### src/rtl/ws2812_rx.sv
// ws2812_rx: receiver/decoder for the single-wire WS2812-style NRZ pixel stream.
// Classifies each high pulse by width (glitch / 0 / 1 / stuck-high), assembles
// 24-bit pixels MSB-first and latches a whole frame once the line idles low for
// RESET_CYCLES clocks.
//
// Ports:
//   clk          system clock
//   rst          asynchronous active-high reset
//   din          serial line, asynchronous to clk
//   frame_rgb    last latched frame, pixel 0 in the top 24 bits
//   frame_valid  one-cycle pulse when frame_rgb updates
//   frame_count  complete pixels in the latched frame, capped at NUM_LEDS
//   pixel        most recently completed pixel
//   pixel_index  slot of that pixel (0-based)
//   pixel_valid  one-cycle pulse per completed in-range pixel
//   err          one-cycle error pulse
//   err_code     latest error: 01 glitch, 10 stuck high, 11 partial pixel
module ws2812_rx #(
  parameter int unsigned NUM_LEDS     = 6,
  parameter int unsigned MIN_HIGH     = 6,
  parameter int unsigned BIT_THRESH   = 29,
  parameter int unsigned MAX_HIGH     = 96,
  parameter int unsigned RESET_CYCLES = 2400
) (
  input  logic                     clk,
  input  logic                     rst,
  input  logic                     din,
  output logic [24*NUM_LEDS-1:0]   frame_rgb,
  output logic                     frame_valid,
  output logic [7:0]               frame_count,
  output logic [23:0]              pixel,
  output logic [7:0]               pixel_index,
  output logic                     pixel_valid,
  output logic                     err,
  output logic [1:0]               err_code
);

  localparam int unsigned FW     = 24 * NUM_LEDS;
  localparam logic [7:0]  HMin   = 8'(MIN_HIGH);
  localparam logic [7:0]  HThr   = 8'(BIT_THRESH);
  localparam logic [7:0]  HMax   = 8'(MAX_HIGH);
  localparam logic [7:0]  HSat   = 8'(MAX_HIGH + 1);
  localparam logic [7:0]  NLeds  = 8'(NUM_LEDS);
  localparam logic [15:0] LReset = 16'(RESET_CYCLES);

  typedef enum logic [1:0] {StSync, StReady, StHigh, StLow} state_e;

  logic [1:0]    sync_q;
  logic          din_s, din_q, rise, fall;
  state_e        state_q, state_d;
  logic [7:0]    hcnt_q, hcnt_d;
  logic [15:0]   lcnt_q, lcnt_d;
  logic [4:0]    bitcnt_q, bitcnt_d;
  logic [7:0]    pixcnt_q, pixcnt_d;
  logic [22:0]   shift_q, shift_d;
  logic [FW-1:0] shadow_q, shadow_d;
  logic [23:0]   word;

  logic [FW-1:0] frame_rgb_q, frame_rgb_d;
  logic          frame_valid_q, frame_valid_d;
  logic [7:0]    frame_count_q, frame_count_d;
  logic [23:0]   pixel_q, pixel_d;
  logic [7:0]    pixel_index_q, pixel_index_d;
  logic          pixel_valid_q, pixel_valid_d;
  logic          err_q, err_d;
  logic [1:0]    err_code_q, err_code_d;

  assign din_s = sync_q[1];
  assign rise  = din_s & ~din_q;
  assign fall  = ~din_s & din_q;

  always_ff @(posedge clk or posedge rst) begin
    if (rst) begin
      sync_q        <= '0;
      din_q         <= 1'b0;
      state_q       <= StSync;
      hcnt_q        <= '0;
      lcnt_q        <= '0;
      bitcnt_q      <= '0;
      pixcnt_q      <= '0;
      shift_q       <= '0;
      shadow_q      <= '0;
      frame_rgb_q   <= '0;
      frame_valid_q <= 1'b0;
      frame_count_q <= '0;
      pixel_q       <= '0;
      pixel_index_q <= '0;
      pixel_valid_q <= 1'b0;
      err_q         <= 1'b0;
      err_code_q    <= '0;
    end else begin
      sync_q        <= {sync_q[0], din};
      din_q         <= din_s;
      state_q       <= state_d;
      hcnt_q        <= hcnt_d;
      lcnt_q        <= lcnt_d;
      bitcnt_q      <= bitcnt_d;
      pixcnt_q      <= pixcnt_d;
      shift_q       <= shift_d;
      shadow_q      <= shadow_d;
      frame_rgb_q   <= frame_rgb_d;
      frame_valid_q <= frame_valid_d;
      frame_count_q <= frame_count_d;
      pixel_q       <= pixel_d;
      pixel_index_q <= pixel_index_d;
      pixel_valid_q <= pixel_valid_d;
      err_q         <= err_d;
      err_code_q    <= err_code_d;
    end
  end

  always_comb begin
    state_d       = state_q;
    hcnt_d        = hcnt_q;
    lcnt_d        = lcnt_q;
    bitcnt_d      = bitcnt_q;
    pixcnt_d      = pixcnt_q;
    shift_d       = shift_q;
    shadow_d      = shadow_q;
    frame_rgb_d   = frame_rgb_q;
    frame_valid_d = 1'b0;
    frame_count_d = frame_count_q;
    pixel_d       = pixel_q;
    pixel_index_d = pixel_index_q;
    pixel_valid_d = 1'b0;
    err_d         = 1'b0;
    err_code_d    = err_code_q;
    // Assembled word if the pulse ending now is accepted as a data bit.
    word          = {shift_q, (hcnt_q >= HThr)};

    unique case (state_q)
      StSync: begin
        // Hold the frame context empty until the line has idled long enough.
        bitcnt_d = '0;
        pixcnt_d = '0;
        shadow_d = '0;
        if (din_s) begin
          lcnt_d = '0;
        end else if (lcnt_q == LReset) begin
          state_d = StReady;
        end else begin
          lcnt_d = lcnt_q + 16'd1;
        end
      end

      StReady: begin
        if (rise) begin
          hcnt_d  = 8'd1;
          state_d = StHigh;
        end
      end

      StHigh: begin
        // Stuck-high wins even when the fall arrives in the same cycle.
        if (hcnt_q > HMax) begin
          err_d      = 1'b1;
          err_code_d = 2'b10;
          lcnt_d     = '0;
          state_d    = StSync;
        end else if (fall) begin
          lcnt_d  = 16'd1;
          state_d = StLow;
          if (hcnt_q < HMin) begin
            err_d      = 1'b1;
            err_code_d = 2'b01;
          end else if (bitcnt_q == 5'd23) begin
            bitcnt_d = '0;
            pixel_d  = word;
            if (pixcnt_q < NLeds) begin
              pixel_index_d = pixcnt_q;
              pixel_valid_d = 1'b1;
              for (int i = 0; i < NUM_LEDS; i++) begin
                if (pixcnt_q == 8'(i)) shadow_d[FW-1-24*i -: 24] = word;
              end
            end
            if (pixcnt_q != 8'hFF) pixcnt_d = pixcnt_q + 8'd1;
          end else begin
            shift_d  = word[22:0];
            bitcnt_d = bitcnt_q + 5'd1;
          end
        end else if (hcnt_q != HSat) begin
          hcnt_d = hcnt_q + 8'd1;
        end
      end

      StLow: begin
        if (lcnt_q == LReset) begin
          frame_rgb_d   = shadow_q;
          frame_count_d = (pixcnt_q > NLeds) ? NLeds : pixcnt_q;
          frame_valid_d = 1'b1;
          if (bitcnt_q != 5'd0) begin
            err_d      = 1'b1;
            err_code_d = 2'b11;
          end
          bitcnt_d = '0;
          pixcnt_d = '0;
          shadow_d = '0;
          // A coincident rise starts the next frame straight away.
          if (rise) begin
            hcnt_d  = 8'd1;
            state_d = StHigh;
          end else begin
            state_d = StReady;
          end
        end else if (rise) begin
          hcnt_d  = 8'd1;
          state_d = StHigh;
        end else begin
          lcnt_d = lcnt_q + 16'd1;
        end
      end

      default: state_d = StSync;
    endcase
  end

  assign frame_rgb   = frame_rgb_q;
  assign frame_valid = frame_valid_q;
  assign frame_count = frame_count_q;
  assign pixel       = pixel_q;
  assign pixel_index = pixel_index_q;
  assign pixel_valid = pixel_valid_q;
  assign err         = err_q;
  assign err_code    = err_code_q;

endmodule

### config.mk
export PLATFORM = ihp-sg13g2
export DESIGN_NAME = ws2812_rx
export DESIGN_NICKNAME = d
export VERILOG_FILES = /design/src/rtl/ws2812_rx.sv
export SDC_FILE = /design/constraint.sdc
export NUM_CORES = 1
export LEC_CHECK = 0
export BUFFER_PORTS_ARGS = -buffer_cell sg13g2_buf_2
export CORE_ASPECT_RATIO = 0.8
export CORE_MARGIN = 17
export CORE_UTILIZATION = 25
export CTS_BUF_LIST = sg13g2_buf_4 sg13g2_buf_8
export DETAILED_ROUTE_END_ITERATION = 16
export GPL_TIMING_DRIVEN = 1
export PLACE_DENSITY = 0.46
export SLEW_MARGIN = 20
export SYNTH_ARGS = -nofsm -noshare
export SYNTH_HDL_FRONTEND = slang
export SYNTH_SLANG_ARGS = --single-unit
### constraint.sdc
create_clock -name clk -period 10.8 [get_ports clk]
set_clock_uncertainty 0.15 [all_clocks]
set_input_delay 2.16 -clock clk [delete_from_list [all_inputs] [get_ports clk]]
set_output_delay 2.16 -clock clk [all_outputs]
set_load 0.01 [all_outputs]
### ihp-sg13g2_excerpts/config.mk
# Some lines of ihp-sg13g2/config.mk
# The design's config.mk overrides what is set with ?=.
export DONT_USE_CELLS += \
sg13g2_lgcp_1 \
sg13g2_sighold \
sg13g2_slgcp_1 \
sg13g2_dfrbp_2
export MIN_ROUTING_LAYER    ?= Metal2
export MAX_ROUTING_LAYER    ?= Metal5
### ihp-sg13g2_excerpts/tech.lef
# Some lines of ihp-sg13g2/lef/sg13g2_tech.lef
LAYER Metal2
  TYPE ROUTING ;
  DIRECTION VERTICAL ;
  PITCH 0.48 ;
  WIDTH 0.20 ;
END Metal2
LAYER Metal3
  TYPE ROUTING ;
  DIRECTION HORIZONTAL ;
  PITCH 0.42 ;
  WIDTH 0.20 ;
END Metal3
LAYER Metal4
  TYPE ROUTING ;
  DIRECTION VERTICAL ;
  PITCH 0.48 ;
  WIDTH 0.20 ;
END Metal4
LAYER Metal5
  TYPE ROUTING ;
  DIRECTION HORIZONTAL ;
  PITCH 0.42 ;
  WIDTH 0.20 ;
END Metal5
# Some lines of ihp-sg13g2/lef/sg13g2_stdcell.lef
SITE CoreSite
  CLASS CORE ;
  SIZE 0.48 BY 3.78 ;
END CoreSite
### ihp-sg13g2_excerpts/setRC.tcl
# Some lines of ihp-sg13g2/setRC.tcl
# kohm/um and pF/um, for estimates until the routed wires are extracted.
set_layer_rc -layer Metal2 -resistance 2.53519E-03 -capacitance 1.69121E-04
set_layer_rc -layer Metal3 -resistance 1.54329E-03 -capacitance 1.82832E-04
set_layer_rc -layer Metal4 -resistance 6.31424E-04 -capacitance 1.66454E-04
set_layer_rc -layer Metal5 -resistance 6.84051E-04 -capacitance 8.57431E-05
set_wire_rc -signal -resistance 2.07259E-03 -capacitance 1.73072E-04
set_wire_rc -clock -resistance 2.48603E-03 -capacitance 1.44812E-04
### ihp-sg13g2_excerpts/cells.lib
/* Parts of the Liberty data used for synthesis and timing (excerpt, values as in the source). It
   holds, for a selection of cell families, the type with the most total area after synthesis of run
   1. Some cells of the worst setup path after synthesis of run 1 are included. Delay tables are
   given for some arcs of that path. Other cells, attributes and tables are omitted. */
/* ihp-sg13g2/lib/sg13g2_stdcell_typ_1p20V_25C.lib */
library (sg13g2_stdcell_typ_1p20V_25C) {
  delay_model : table_lookup;
  capacitive_load_unit (1,pf);
  leakage_power_unit : "1pW";
  time_unit : "1ns";
  voltage_unit : "1V";
  nom_temperature : 25;
  nom_voltage : 1.2;
  operating_conditions (sg13g2_stdcell_typ_1p20V_25C) {
    process : 1;
    temperature : 25;
    voltage : 1.2;
  }
  lu_table_template (TIMING_DELAY_7x7ds1) {
    variable_1 : input_net_transition;
    variable_2 : total_output_net_capacitance;
  }
  cell (sg13g2_dfrbpq_1) {
    area : 48.9888;
    cell_leakage_power : 510.516;
    pin (Q) {
      direction : "output";
      function : "IQ";
      max_capacitance : 0.3;
      timing () {
        related_pin : "CLK";
        timing_sense : non_unate;
        timing_type : rising_edge;
        cell_rise (TIMING_DELAY_7x7ds1) {
          index_1 ("0.0186, 0.0966, 0.174, 0.3294, 0.6408, 1.263, 2.5074");
          index_2 ("0.001, 0.0234, 0.039, 0.0648, 0.108, 0.18, 0.3");
          values ( \
            "0.156312, 0.221556, 0.264872, 0.336742, 0.456284, 0.655461, 0.98727", \
            "0.193883, 0.259702, 0.303134, 0.374646, 0.494267, 0.693571, 1.02603", \
            "0.219552, 0.28525, 0.328671, 0.400172, 0.519756, 0.718981, 1.05283", \
            "0.258003, 0.323679, 0.367198, 0.438686, 0.558207, 0.75734, 1.0894", \
            "0.313349, 0.378983, 0.422406, 0.494019, 0.613563, 0.812697, 1.14462", \
            "0.389671, 0.455303, 0.498808, 0.570266, 0.689911, 0.889149, 1.22102", \
            "0.492522, 0.55849, 0.601935, 0.673454, 0.793027, 0.992345, 1.32417" \
          );
        }
      }
    }
    pin (CLK) {
      direction : "input";
      capacitance : 0.00276968;
    }
    pin (D) {
      direction : "input";
      capacitance : 0.00141962;
    }
    pin (RESET_B) {
      direction : "input";
      capacitance : 0.00508666;
    }
    ff (IQ,IQN) {
      clear : "RESET_B'";
      clocked_on : "CLK";
      next_state : "D";
    }
  }
  cell (sg13g2_mux2_1) {
    area : 18.144;
    cell_leakage_power : 246.339;
    pin (X) {
      direction : "output";
      function : "(!S*A0)+(S*A1)";
      max_capacitance : 0.3;
    }
    pin (A0) {
      direction : "input";
      capacitance : 0.00278055;
    }
    pin (A1) {
      direction : "input";
      capacitance : 0.00288461;
    }
    pin (S) {
      direction : "input";
      capacitance : 0.00505031;
    }
  }
  cell (sg13g2_o21ai_1) {
    area : 9.072;
    cell_leakage_power : 126.64;
    pin (Y) {
      direction : "output";
      function : "!((A1+A2)*B1)";
      max_capacitance : 0.3;
    }
    pin (A1) {
      direction : "input";
      capacitance : 0.00337155;
    }
    pin (A2) {
      direction : "input";
      capacitance : 0.0033406;
    }
    pin (B1) {
      direction : "input";
      capacitance : 0.00320963;
    }
  }
}
## Use of the excerpt's cells after synthesis of run 1

Cells by type:

| library cell | count | area of all instances (um2) |
|---|---|---|
| dfrbpq_1 | 393 | 19252.6 |
| mux2_1 | 193 | 3501.8 |
| o21ai_1 | 264 | 2395.0 |
| types not in the excerpt (32) | 446 | 4650.3 |
| total | 1296 | 29799.7 |

## Worst setup path after synthesis of run 1, arc by arc

No wires, ideal clock.

- Kind: reg-to-output
- Launch clock arrival: 0.0000 ns

Arc by arc:

| library cell | arc | transitions | slew at the input (ns) | fanout | output load (pF) | cell delay (ns) |
|---|---|---|---|---|---|---|
| dfrbpq_1 | CLK to Q | rise to rise | 0.0000 | 2 | 0.0130 | 0.1823 |

- Arrival: 0.1823 ns
- Required time: 8.4900 ns
- Setup slack: 8.3077 ns

==> results by group, run 1 <==
STA
  – F_max: 218 MHz
  – Post-route clock period utilization: 0.426
  – Worst hold slack: 0.0465 ns
  – Slew margin rel.: 0.773
  – RSZ-0062 raised after global routing: false
  – Slew @ Worst Pin: 0.569 ns
  – Min Tclk post-route: 4.60 ns
  – Fin. max-slew vios: 0
  – Final hold viol count: 0
  – # setup viols final: 0
  – Max-fanout violation count: 0
  – TNS Setup: 0 ns

Power
  – Sw Share: 0.140
  – Internal power: 2420 uW
  – Clk network pwr share: 0.291
  – Pwr/cell area: 85.7 nW/um2
  – Overall Power: 2810 uW
  – Part of the power in registers: 0.699
  – Leakage: 5.49 uW
  – Net Sw Power: 393 uW
  – Peak VDD IR: 0.681 mV
  – Comb power frac: 0.010

Logic synthesis
  – Seq cells post-synth: 393
  – Post-synthesis compound-gate area fraction: 0.104
  – Leading area contributor after synthesis: dfrbpq_1
  – Most frequent cell after synthesis: dfrbpq_1
  – Top FF cell, synth: dfrbpq_1
  – Top-area cell type share of the netlist area: 0.646
  – Sequential fraction of the synthesis area: 0.646
  – Multiplexer area fraction after synthesis: 0.118
  – Top cells by count, synth: dfrbpq_1 (393), o21ai_1 (264), mux2_1 (193), nand2_1 (49), nand3_1 (45)
  – Syn avg cell area: 23.0 um2
  – Largest family of logic cells by synthesized area: multiplexers
  – Synthesized cell area: 29800 um2
  – Synth cell types: 35
  – Post-synthesis instance total: 1296
  – Xor and xnor area share after synthesis: 0.00195
  – Post-synthesis simple-gate area fraction: 0.0786
  – Synth area leaders: dfrbpq_1 (65%), mux2_1 (12%), o21ai_1 (8.0%)
  – Synth warnings: 1

Global route
  – Vias in the first global route: 11900
  – GR Overflow Total: 0
  – First-pass GRT wire length: 97800 um
  – Largest net degree at the start of global routing: 9
  – Antenna violations before repair: 0
  – All-Layer GR Usage: 0.0597

Die
  – Die Y: 343 um
  – I/O pin cnt: 192
  – Die area: 144000 um2
  – Core Region: 118000 um2
  – Die Wd: 420 um
  – # rows: 81
  – # Taps: 0
  – Initial Utilization: 0.253

Finish
  – Layout fillers: 7769
  – Share of cells above drive strength 1: 0.165
  – Final net count: 1603
  – Syn-to-layout area delta: 10.2%
  – Final Non-Filler Cells: 1609
  – Antenna cells: 0

Status
  – Outcome: finished clean

Clock tree
  – Clk sinks: 393
  – CTS HTree Levels: 3
  – Cts repair resizes: 0
  – Worst-path clk slew: 0.03 ns
  – Clk buf depth: 3
  – Worst skew pair latency: 0.33 ns
  – Root buffer cell: buf_8
  – Hold buffers post-CTS: 0
  – Num CTS Buffers: 59
  – CTS tree: done
  – Post-CTS setup buffer count: 0

Placement
  – DP HPWL: 50500 um
  – Final GP Congestion: 0.464
  – Number of I/O port buffers: 186
  – Placed cell count: 1539

Drt
  – Drt wl/cell: 41.8 um
  – DRC: 0
  – 1st-pass router iterations: 4
  – Iter 0 DRT Violations: 606
  – DR vias: 10900
  – Final WL: 67300 um
  – Antenna Nets Post-Route: 0
  – DR vias/cell: 6.77

Worst setup path
  – CP Max Fanout: 8
  – Data arrival, critical path: 4.59 ns
  – Critical path class: in2async
  – Reg2Reg Depth: 10
  – Required @ worst endpoint: 10.79 ns
  – Worst setup SP type: primary input
  – CP Capture Type: async pin

Worst hold path
  – Worst hold path cell count: 0
  – Tightest Hold Check Type: reg2reg

Job
  – Max Cap Violations: 0
## registers in the layout (all words and copies together), names as in the netlist
| name | count |
|---|---|
| hcnt_q | 8 |
| state_q | 2 |
| din_q | 1 |
| shadow_q | 144 |
| bitcnt_q | 5 |
| pixel_index | 8 |
| sync_q | 2 |
| err | 1 |
| pixel_valid | 1 |
| frame_count | 3 |
| pixel | 24 |
| shift_q | 23 |
| pixcnt_q | 8 |
| lcnt_q | 16 |
| err_code | 2 |
| frame_rgb | 144 |
| frame_valid | 1 |
## worst max-delay path: stages
cell	delay, ns
buf_2	0.06
inv_1	0.04
buf_1	0.20
buf_1	0.24
buf_1	0.23
buf_1	0.25
buf_1	0.22
buf_1	0.22
buf_1	0.25
buf_1	0.23
buf_1	0.24
buf_1	0.25
## power groups by stage
| stage | Clock, uW | Combinational, uW | Sequential, uW |
|---|---|---|---|
| 2_1_floorplan | 0 | 18.8 | 2030 |
| 3_3_place_gp | 0 | 28.0 | 1990 |
| 3_5_place_dp | 0 | 28.7 | 1990 |
| 4_1_cts | 830 | 28.9 | 1970 |
| 5_1_grt | 883 | 31.5 | 1970 |
| 6_report | 818 | 28.2 | 1970 |
## routing by layer
layer,global-route usage,vias to the layer above,wire [um]
Metal1,-,5517,-
Metal2,0.145,5273,36500
Metal3,0.0981,99,30300
Metal4,0.0000584,2,544
Metal5,0,-,5
## through the flow
| step | setup slack, ns | instance area (um2) | util |
|---|---|---|---|
| CTS | 6.17 | 32800 | 0.278 |
| finish | 6.20 | 32800 | 0.278 |
| global route | 6.00 | 32800 | 0.278 |
| global placement | 5.93 | 31300 | 0.265 |
| detailed placement | 5.81 | 31300 | 0.265 |
| floorplan | 1.67 | 29800 | - |
## cells by family (layout without fill, tap and decap cells)
kind of cell,Yosys count,after routing
compound gates,327,327
xor+xnor,4,4
buf+inv,131,440
flops,393,393
mux,193,193
other cells,1,5
simple gates,247,247
## worst paths after layout
| kind | from | to | slack [ns] |
|---|---|---|---|
| max | rst | frame_rgb[12] | 6.20 |
| min | sync_q[0] | sync_q[1] | 0.05 |
| max reg2reg | lcnt_q[1] | frame_rgb[40] | 8.08 |
| min reg2reg | sync_q[0] | sync_q[1] | 0.05 |
| max in group clk | frame_rgb[129] | frame_rgb[129] | 7.82 |
| min in group asynchronous | rst | lcnt_q[10] | 2.13 |
## layout make-up
| type | count | area, um2 | area share |
|---|---|---|---|
| clock buffer | 65 | 1530 | 0.0467 |
| sequential | 393 | 19300 | 0.586 |
| timing repair buffer | 355 | 2910 | 0.0887 |
| inverter | 15 | 83.5 | 0.00254 |
| multi-input combinational | 771 | 8990 | 0.274 |
| tie | 5 | 36.3 | 0.00111 |
| clock inverter | 5 | 30.8 | 0.000939 |
## layout by cell type (no fill, tap or decap), types with 5 or more instances in the layout
cell | synthesis | final
a21o_1 | 26 | 26
mux2_1 | 193 | 193
buf_1 | 44 | 169
and2_1 | 14 | 14
nand2_1 | 49 | 49
nand3_1 | 45 | 45
nor4_1 | 26 | 26
nor2_1 | 34 | 34
dfrbpq_1 | 393 | 393
inv_1 | 14 | 17
buf_8 | 18 | 65
nand4_1 | 6 | 6
or3_1 | 10 | 10
buf_2 | 22 | 186
nand2b_1 | 11 | 11
tielo | 1 | 5
a21oi_1 | 32 | 32
nor3_1 | 7 | 7
and4_1 | 9 | 9
nor2b_1 | 14 | 14
o21ai_1 | 264 | 264
Power figures use the tool's default switching activity.
==> inputs of run 2 (changes only) <==
- clock period: 10.8 -> 4.35 ns (I/O delays scaled with it)
==> results by group, run 2 (synthesis gave the netlist of run 1 again) <==
Status
  – Outcome: finished clean

Global route
  – All-Layer GR Usage: 0.0587
  – Vias in the first global route: 12000
  – Antenna violations before repair: 0
  – Largest net degree at the start of global routing: 9
  – First-pass GRT wire length: 96100 um
  – GR Overflow Total: 0

Power
  – Overall Power: 7000 uW
  – Pwr/cell area: 213 nW/um2
  – Peak VDD IR: 3.25 mV
  – Leakage: 5.49 uW

STA
  – Min Tclk post-route: 2.49 ns
  – TNS Setup: 0 ns
  – Post-route clock period utilization: 0.572
  – Slew @ Worst Pin: 0.640 ns
  – RSZ-0062 raised after global routing: false
  – Final hold viol count: 0
  – Worst hold slack: 0.0449 ns
  – # setup viols final: 0
  – Max-fanout violation count: 0
  – Fin. max-slew vios: 0
  – F_max: 402 MHz
  – Slew margin rel.: 0.745

Placement
  – DP HPWL: 50900 um
  – Number of I/O port buffers: 186
  – Final GP Congestion: 0.463
  – Placed cell count: 1541

Die
  – Die Y: 343 um
  – # Taps: 0
  – Core Region: 118000 um2
  – # rows: 81
  – Die area: 144000 um2
  – Die Wd: 420 um
  – Initial Utilization: 0.253
  – I/O pin cnt: 192

Worst setup path
  – Worst setup SP type: flop
  – Data arrival, critical path: 2.54 ns
  – CP Max Fanout: 8
  – Required @ worst endpoint: 4.40 ns
  – CP Capture Type: flop
  – Critical path class: reg2reg

Clock tree
  – Post-CTS setup buffer count: 0
  – Cts repair resizes: 0
  – Clk buf depth: 3
  – Root buffer cell: buf_8
  – CTS tree: done
  – Worst-path clk slew: 0.04 ns
  – CTS HTree Levels: 3
  – Hold buffers post-CTS: 0
  – Worst skew pair latency: 0.34 ns
  – Num CTS Buffers: 59
  – Clk sinks: 393

Finish
  – Most common library cell in the layout ignoring fill and taps: dfrbpq_1
  – Area of the multi-input gates: 8990 um2
  – Syn-to-layout area delta: 10.4%
  – Antenna cells: 0
  – Final Non-Filler Cells: 1610
  – Sequential cell area: 19300 um2
  – Final net count: 1605
  – Most frequent cells in the layout: dfrbpq_1 (393), o21ai_1 (264), mux2_1 (193), buf_2 (189), buf_1 (167)
  – Layout fillers: 7796
  – Final core occ: 0.279
  – Share of cells above drive strength 1: 0.168

Drt
  – Antenna Nets Post-Route: 0
  – 1st-pass router iterations: 4
  – Iter 0 DRT Violations: 422
  – DR vias: 10800
  – DR vias/cell: 6.68
  – DRC: 0
  – Final WL: 65900 um
  – Drt wl/cell: 40.9 um

Worst hold path
  – Tightest Hold Check Type: reg2reg

Job
  – Max Cap Violations: 0
## run 2: worst max-delay path, stage by stage, from the launching register on
cell and delay, ns:
dfrbpq_1 0.21, nor3_1 0.19, and3_1 0.21, nor4_2 0.08
a221oi_1 0.54, buf_1 0.33, buf_1 0.24, buf_1 0.23
o21ai_1 0.10, o21ai_1 0.05
## run 2: worst paths after layout
path                       startpoint       endpoint  slack, ns  cells past startpoint
max in group asynchronous         rst  frame_rgb[71]       2.28                      7
setup reg to reg            hcnt_q[5]   shadow_q[39]       1.86                      9
setup / recovery            hcnt_q[5]   shadow_q[39]       1.86                      9
hold reg to reg             sync_q[0]      sync_q[1]       0.04                      0
min in group asynchronous         rst   shadow_q[48]       0.76                      3
hold / removal              sync_q[0]      sync_q[1]       0.04                      0
## run 2: per-stage QoR
| stage | area [um2] | setup slack [ns] |
|---|---|---|
| 3_3_place_gp | 31300 | 1.92 |
| 6_report | 32900 | 1.86 |
| 2_1_floorplan | 29800 | 1.42 |
| 5_1_grt | 32900 | 1.66 |
| 3_5_place_dp | 31300 | 1.87 |
| 4_1_cts | 32900 | 1.87 |
## run 2: area by class of cell
| type | instances | share of cell area |
|---|---|---|
| clock inverters | 3 | 0.000552 |
| clock buffers | 66 | 0.0473 |
| inverters | 15 | 0.00270 |
| tie cells | 5 | 0.00110 |
| repair buffers | 357 | 0.0897 |
| flip-flops and latches | 393 | 0.585 |
| multi-input cells | 771 | 0.273 |
## run 2: routing by layer
layer   vias to the layer above  wire, um  GRT usage  part of all wire
Metal4                        0       932    0.00146             0.014
Metal2                     5129     34600      0.137              0.53
Metal1                     5528         -          -                 -
Metal3                       94     30400      0.100              0.46
Metal5                        -         0          0                 0
## run 2: report_power, final
group / internal, uW / switching [uW] / total [uW]
logic: 13.8 / 59.6 / 73.6
clock network: 1120 / 921 / 2040
registers: 4880 / 2.40 / 4890
total: 6010 / 983 / 7000
==> inputs of run 3 (changes only) <==
- ABC_AREA: default -> 1
- clock period: 4.35 -> 2.4 ns (I/O delays scaled with it)
==> results by group, run 3 <==
Worst setup path
  – Critical path class: reg2reg
  – CP Cell Sequence: nand3_1, nor2_1, nand3_1, buf_1, buf_1, buf_1, buf_1, buf_1, buf_1, mux2_1
  – CP Max Fanout: 8
  – Worst setup SP type: flop
  – Slowest cell on crit path: dfrbpq_1
  – Critical path's largest stage delay: 0.24 ns
  – CP delay by family, top: buffers and inverters
  – Required @ worst endpoint: 2.46 ns
  – CP Capture Type: flop
  – CP dominant cell by count: buf_1
  – Data arrival, critical path: 2.21 ns
  – CP bufs+invs: 6

Logic synthesis
  – Synth warnings: 1
  – Synth cell types: 28
  – Syn avg cell area: 21.2 um2
  – Synthesized cell area: 29200 um2
  – Synth area leaders: dfrbpq_1 (66%), mux2_1 (9.1%), o21ai_1 (6.1%)
  – Top cells by count, synth: dfrbpq_1 (393), nand2_1 (223), o21ai_1 (196), mux2_1 (147)
  – Leading area contributor after synthesis: dfrbpq_1
  – Most frequent cell after synthesis: dfrbpq_1
  – Post-synthesis instance total: 1375
  – Top-area cell type share of the netlist area: 0.659
  – Seq cells post-synth: 393
  – Top FF cell, synth: dfrbpq_1
  – Sequential fraction of the synthesis area: 0.659

Power
  – Leakage: 5.34 uW
  – Pwr/cell area: 388 nW/um2
  – Peak VDD IR: 5.63 mV

Status
  – Outcome: finished clean

Die
  – Core Region: 115000 um2
  – Die Y: 340 um
  – Initial Utilization: 0.253
  – # rows: 80
  – I/O pin cnt: 192
  – # Taps: 0
  – Die Wd: 416 um
  – Die area: 141000 um2

Worst hold path
  – Tightest Hold Check Type: reg2reg

Drt
  – Metal4 Wirelength: 560 um
  – Antenna Nets Post-Route: 0
  – Final WL: 59600 um
  – Iter 0 DRT Violations: 376
  – Drt wl/cell: 34.5 um
  – 1st-pass router iterations: 4
  – DRC: 0
  – Metal3 wire length: 25900 um
  – DR vias: 10600
  – Metal2 WL: 33200 um
  – DR vias/cell: 6.13

Global route
  – GR Overflow Total: 0
  – Largest net degree at the start of global routing: 9
  – First-pass GRT wire length: 88000 um
  – All-Layer GR Usage: 0.0541
  – Vias in the first global route: 11300
  – Antenna violations before repair: 0

STA
  – # setup viols final: 0
  – Final hold viol count: 0
  – F_max: 466 MHz
  – Min Tclk post-route: 2.15 ns
  – RSZ-0062 raised after global routing: false
  – Fin. max-slew vios: 0
  – TNS Setup: 0 ns
  – Slew margin rel.: 0.840
  – Final WS setup: 0.253 ns
  – Slew @ Worst Pin: 0.402 ns
  – Post-route clock period utilization: 0.895
  – Max-fanout violation count: 0

Finish
  – Area of the multi-input gates: 8080 um2
  – Syn-to-layout area delta: 11.5%
  – Layout fillers: 7621
  – Sequential cell area: 19300 um2
  – Final core occ: 0.282
  – Final Non-Filler Cells: 1729
  – Antenna cells: 0
  – Share of cells above drive strength 1: 0.173
  – Most frequent cells in the layout: dfrbpq_1 (393), nand2_1 (223), buf_2 (198), o21ai_1 (196), buf_1 (158)
  – Most common library cell in the layout ignoring fill and taps: dfrbpq_1
  – Final net count: 1725

Clock tree
  – Num CTS Buffers: 59
  – Worst-path clk slew: 0.04 ns
  – Cts repair resizes: 0
  – Clk buf depth: 3
  – CTS tree: done
  – Worst skew pair latency: 0.33 ns
  – Root buffer cell: buf_8
  – CTS HTree Levels: 3
  – Clk sinks: 393

Placement
  – Placed cell count: 1659
  – Number of I/O port buffers: 186
  – Final GP Congestion: 0.450
  – DP HPWL: 45900 um
  – Pre-CTS setup slack: 0.225 ns

Job
  – Max Cap Violations: 0
run 3: final cells by class:
cell class / count / share of cell area
flip-flops and latches: 393 / 0.591
multi-input cells: 799 / 0.248
repair buffers: 363 / 0.0935
clock buffers: 65 / 0.0471
inverters: 101 / 0.0177
tie cells: 5 / 0.00111
clock inverters: 3 / 0.000725
run 3: power breakdown:
group	switching, uW	total, uW	internal (uW)
combinational	105	133	27.0
sequential	3.09	8860	8850
clock	1650	3650	2000
total	1760	12600	10900
run 3: final timing paths:
| path | start | endpoint | slack (ns) | cells after the start |
|---|---|---|---|---|
| max in group asynchronous | rst | frame_rgb[33] | 1.13 | 5 |
| min in group asynchronous | rst | frame_rgb[75] | 0.37 | 3 |
| min reg2reg | sync_q[0] | sync_q[1] | 0.04 | 0 |
| min | sync_q[0] | sync_q[1] | 0.04 | 0 |
| max reg2reg | lcnt_q[11] | frame_rgb[119] | 0.25 | 10 |
| max | lcnt_q[11] | frame_rgb[119] | 0.25 | 10 |
run 3: repair_timing:
action | in CTS | in global routing
setup endpoints to repair | 0 | 4
hold buffers | 0 | 0
setup buffers | 0 | 2
run 3: cell families after synthesis:
group | Yosys count | synth area share
simple gates | 410 | 0.110
flops | 393 | 0.659
compound gates | 241 | 0.0753
buf+inv | 182 | 0.0633
mux | 147 | 0.0914
xor+xnor | 1 | 0.000497
other cells | 1 | 0.000249
run 3: worst reg2reg max path, stage delays in order, from the launching register on:
cell and delay (ns):
dfrbpq_1 0.24, nand3_1 0.08, nor2_1 0.06, nand3_1 0.06, buf_1 0.20, buf_1 0.18, buf_1 0.19, buf_1 0.24
buf_1 0.21, buf_1 0.22, mux2_1 0.20
run 3: routing by layer:
| metal | GRT usage | part of all wire |
|---|---|---|
| Metal5 | 0 | 0 |
| Metal4 | 0 | 0.0094 |
| Metal3 | 0.0870 | 0.43 |
| Metal2 | 0.133 | 0.56 |
run 3: metrics by stage:
step / hold slack (ns) / power [uW] / cell area, um2
2_1_floorplan: 0.0336 / 9030 / 29200
3_3_place_gp: 0.0474 / 9080 / 31000
3_5_place_dp: 0.0439 / 9080 / 31000
4_1_cts: 0.0524 / 12700 / 32500
5_1_grt: 0.0413 / 13000 / 32600
6_report: 0.0427 / 12600 / 32600
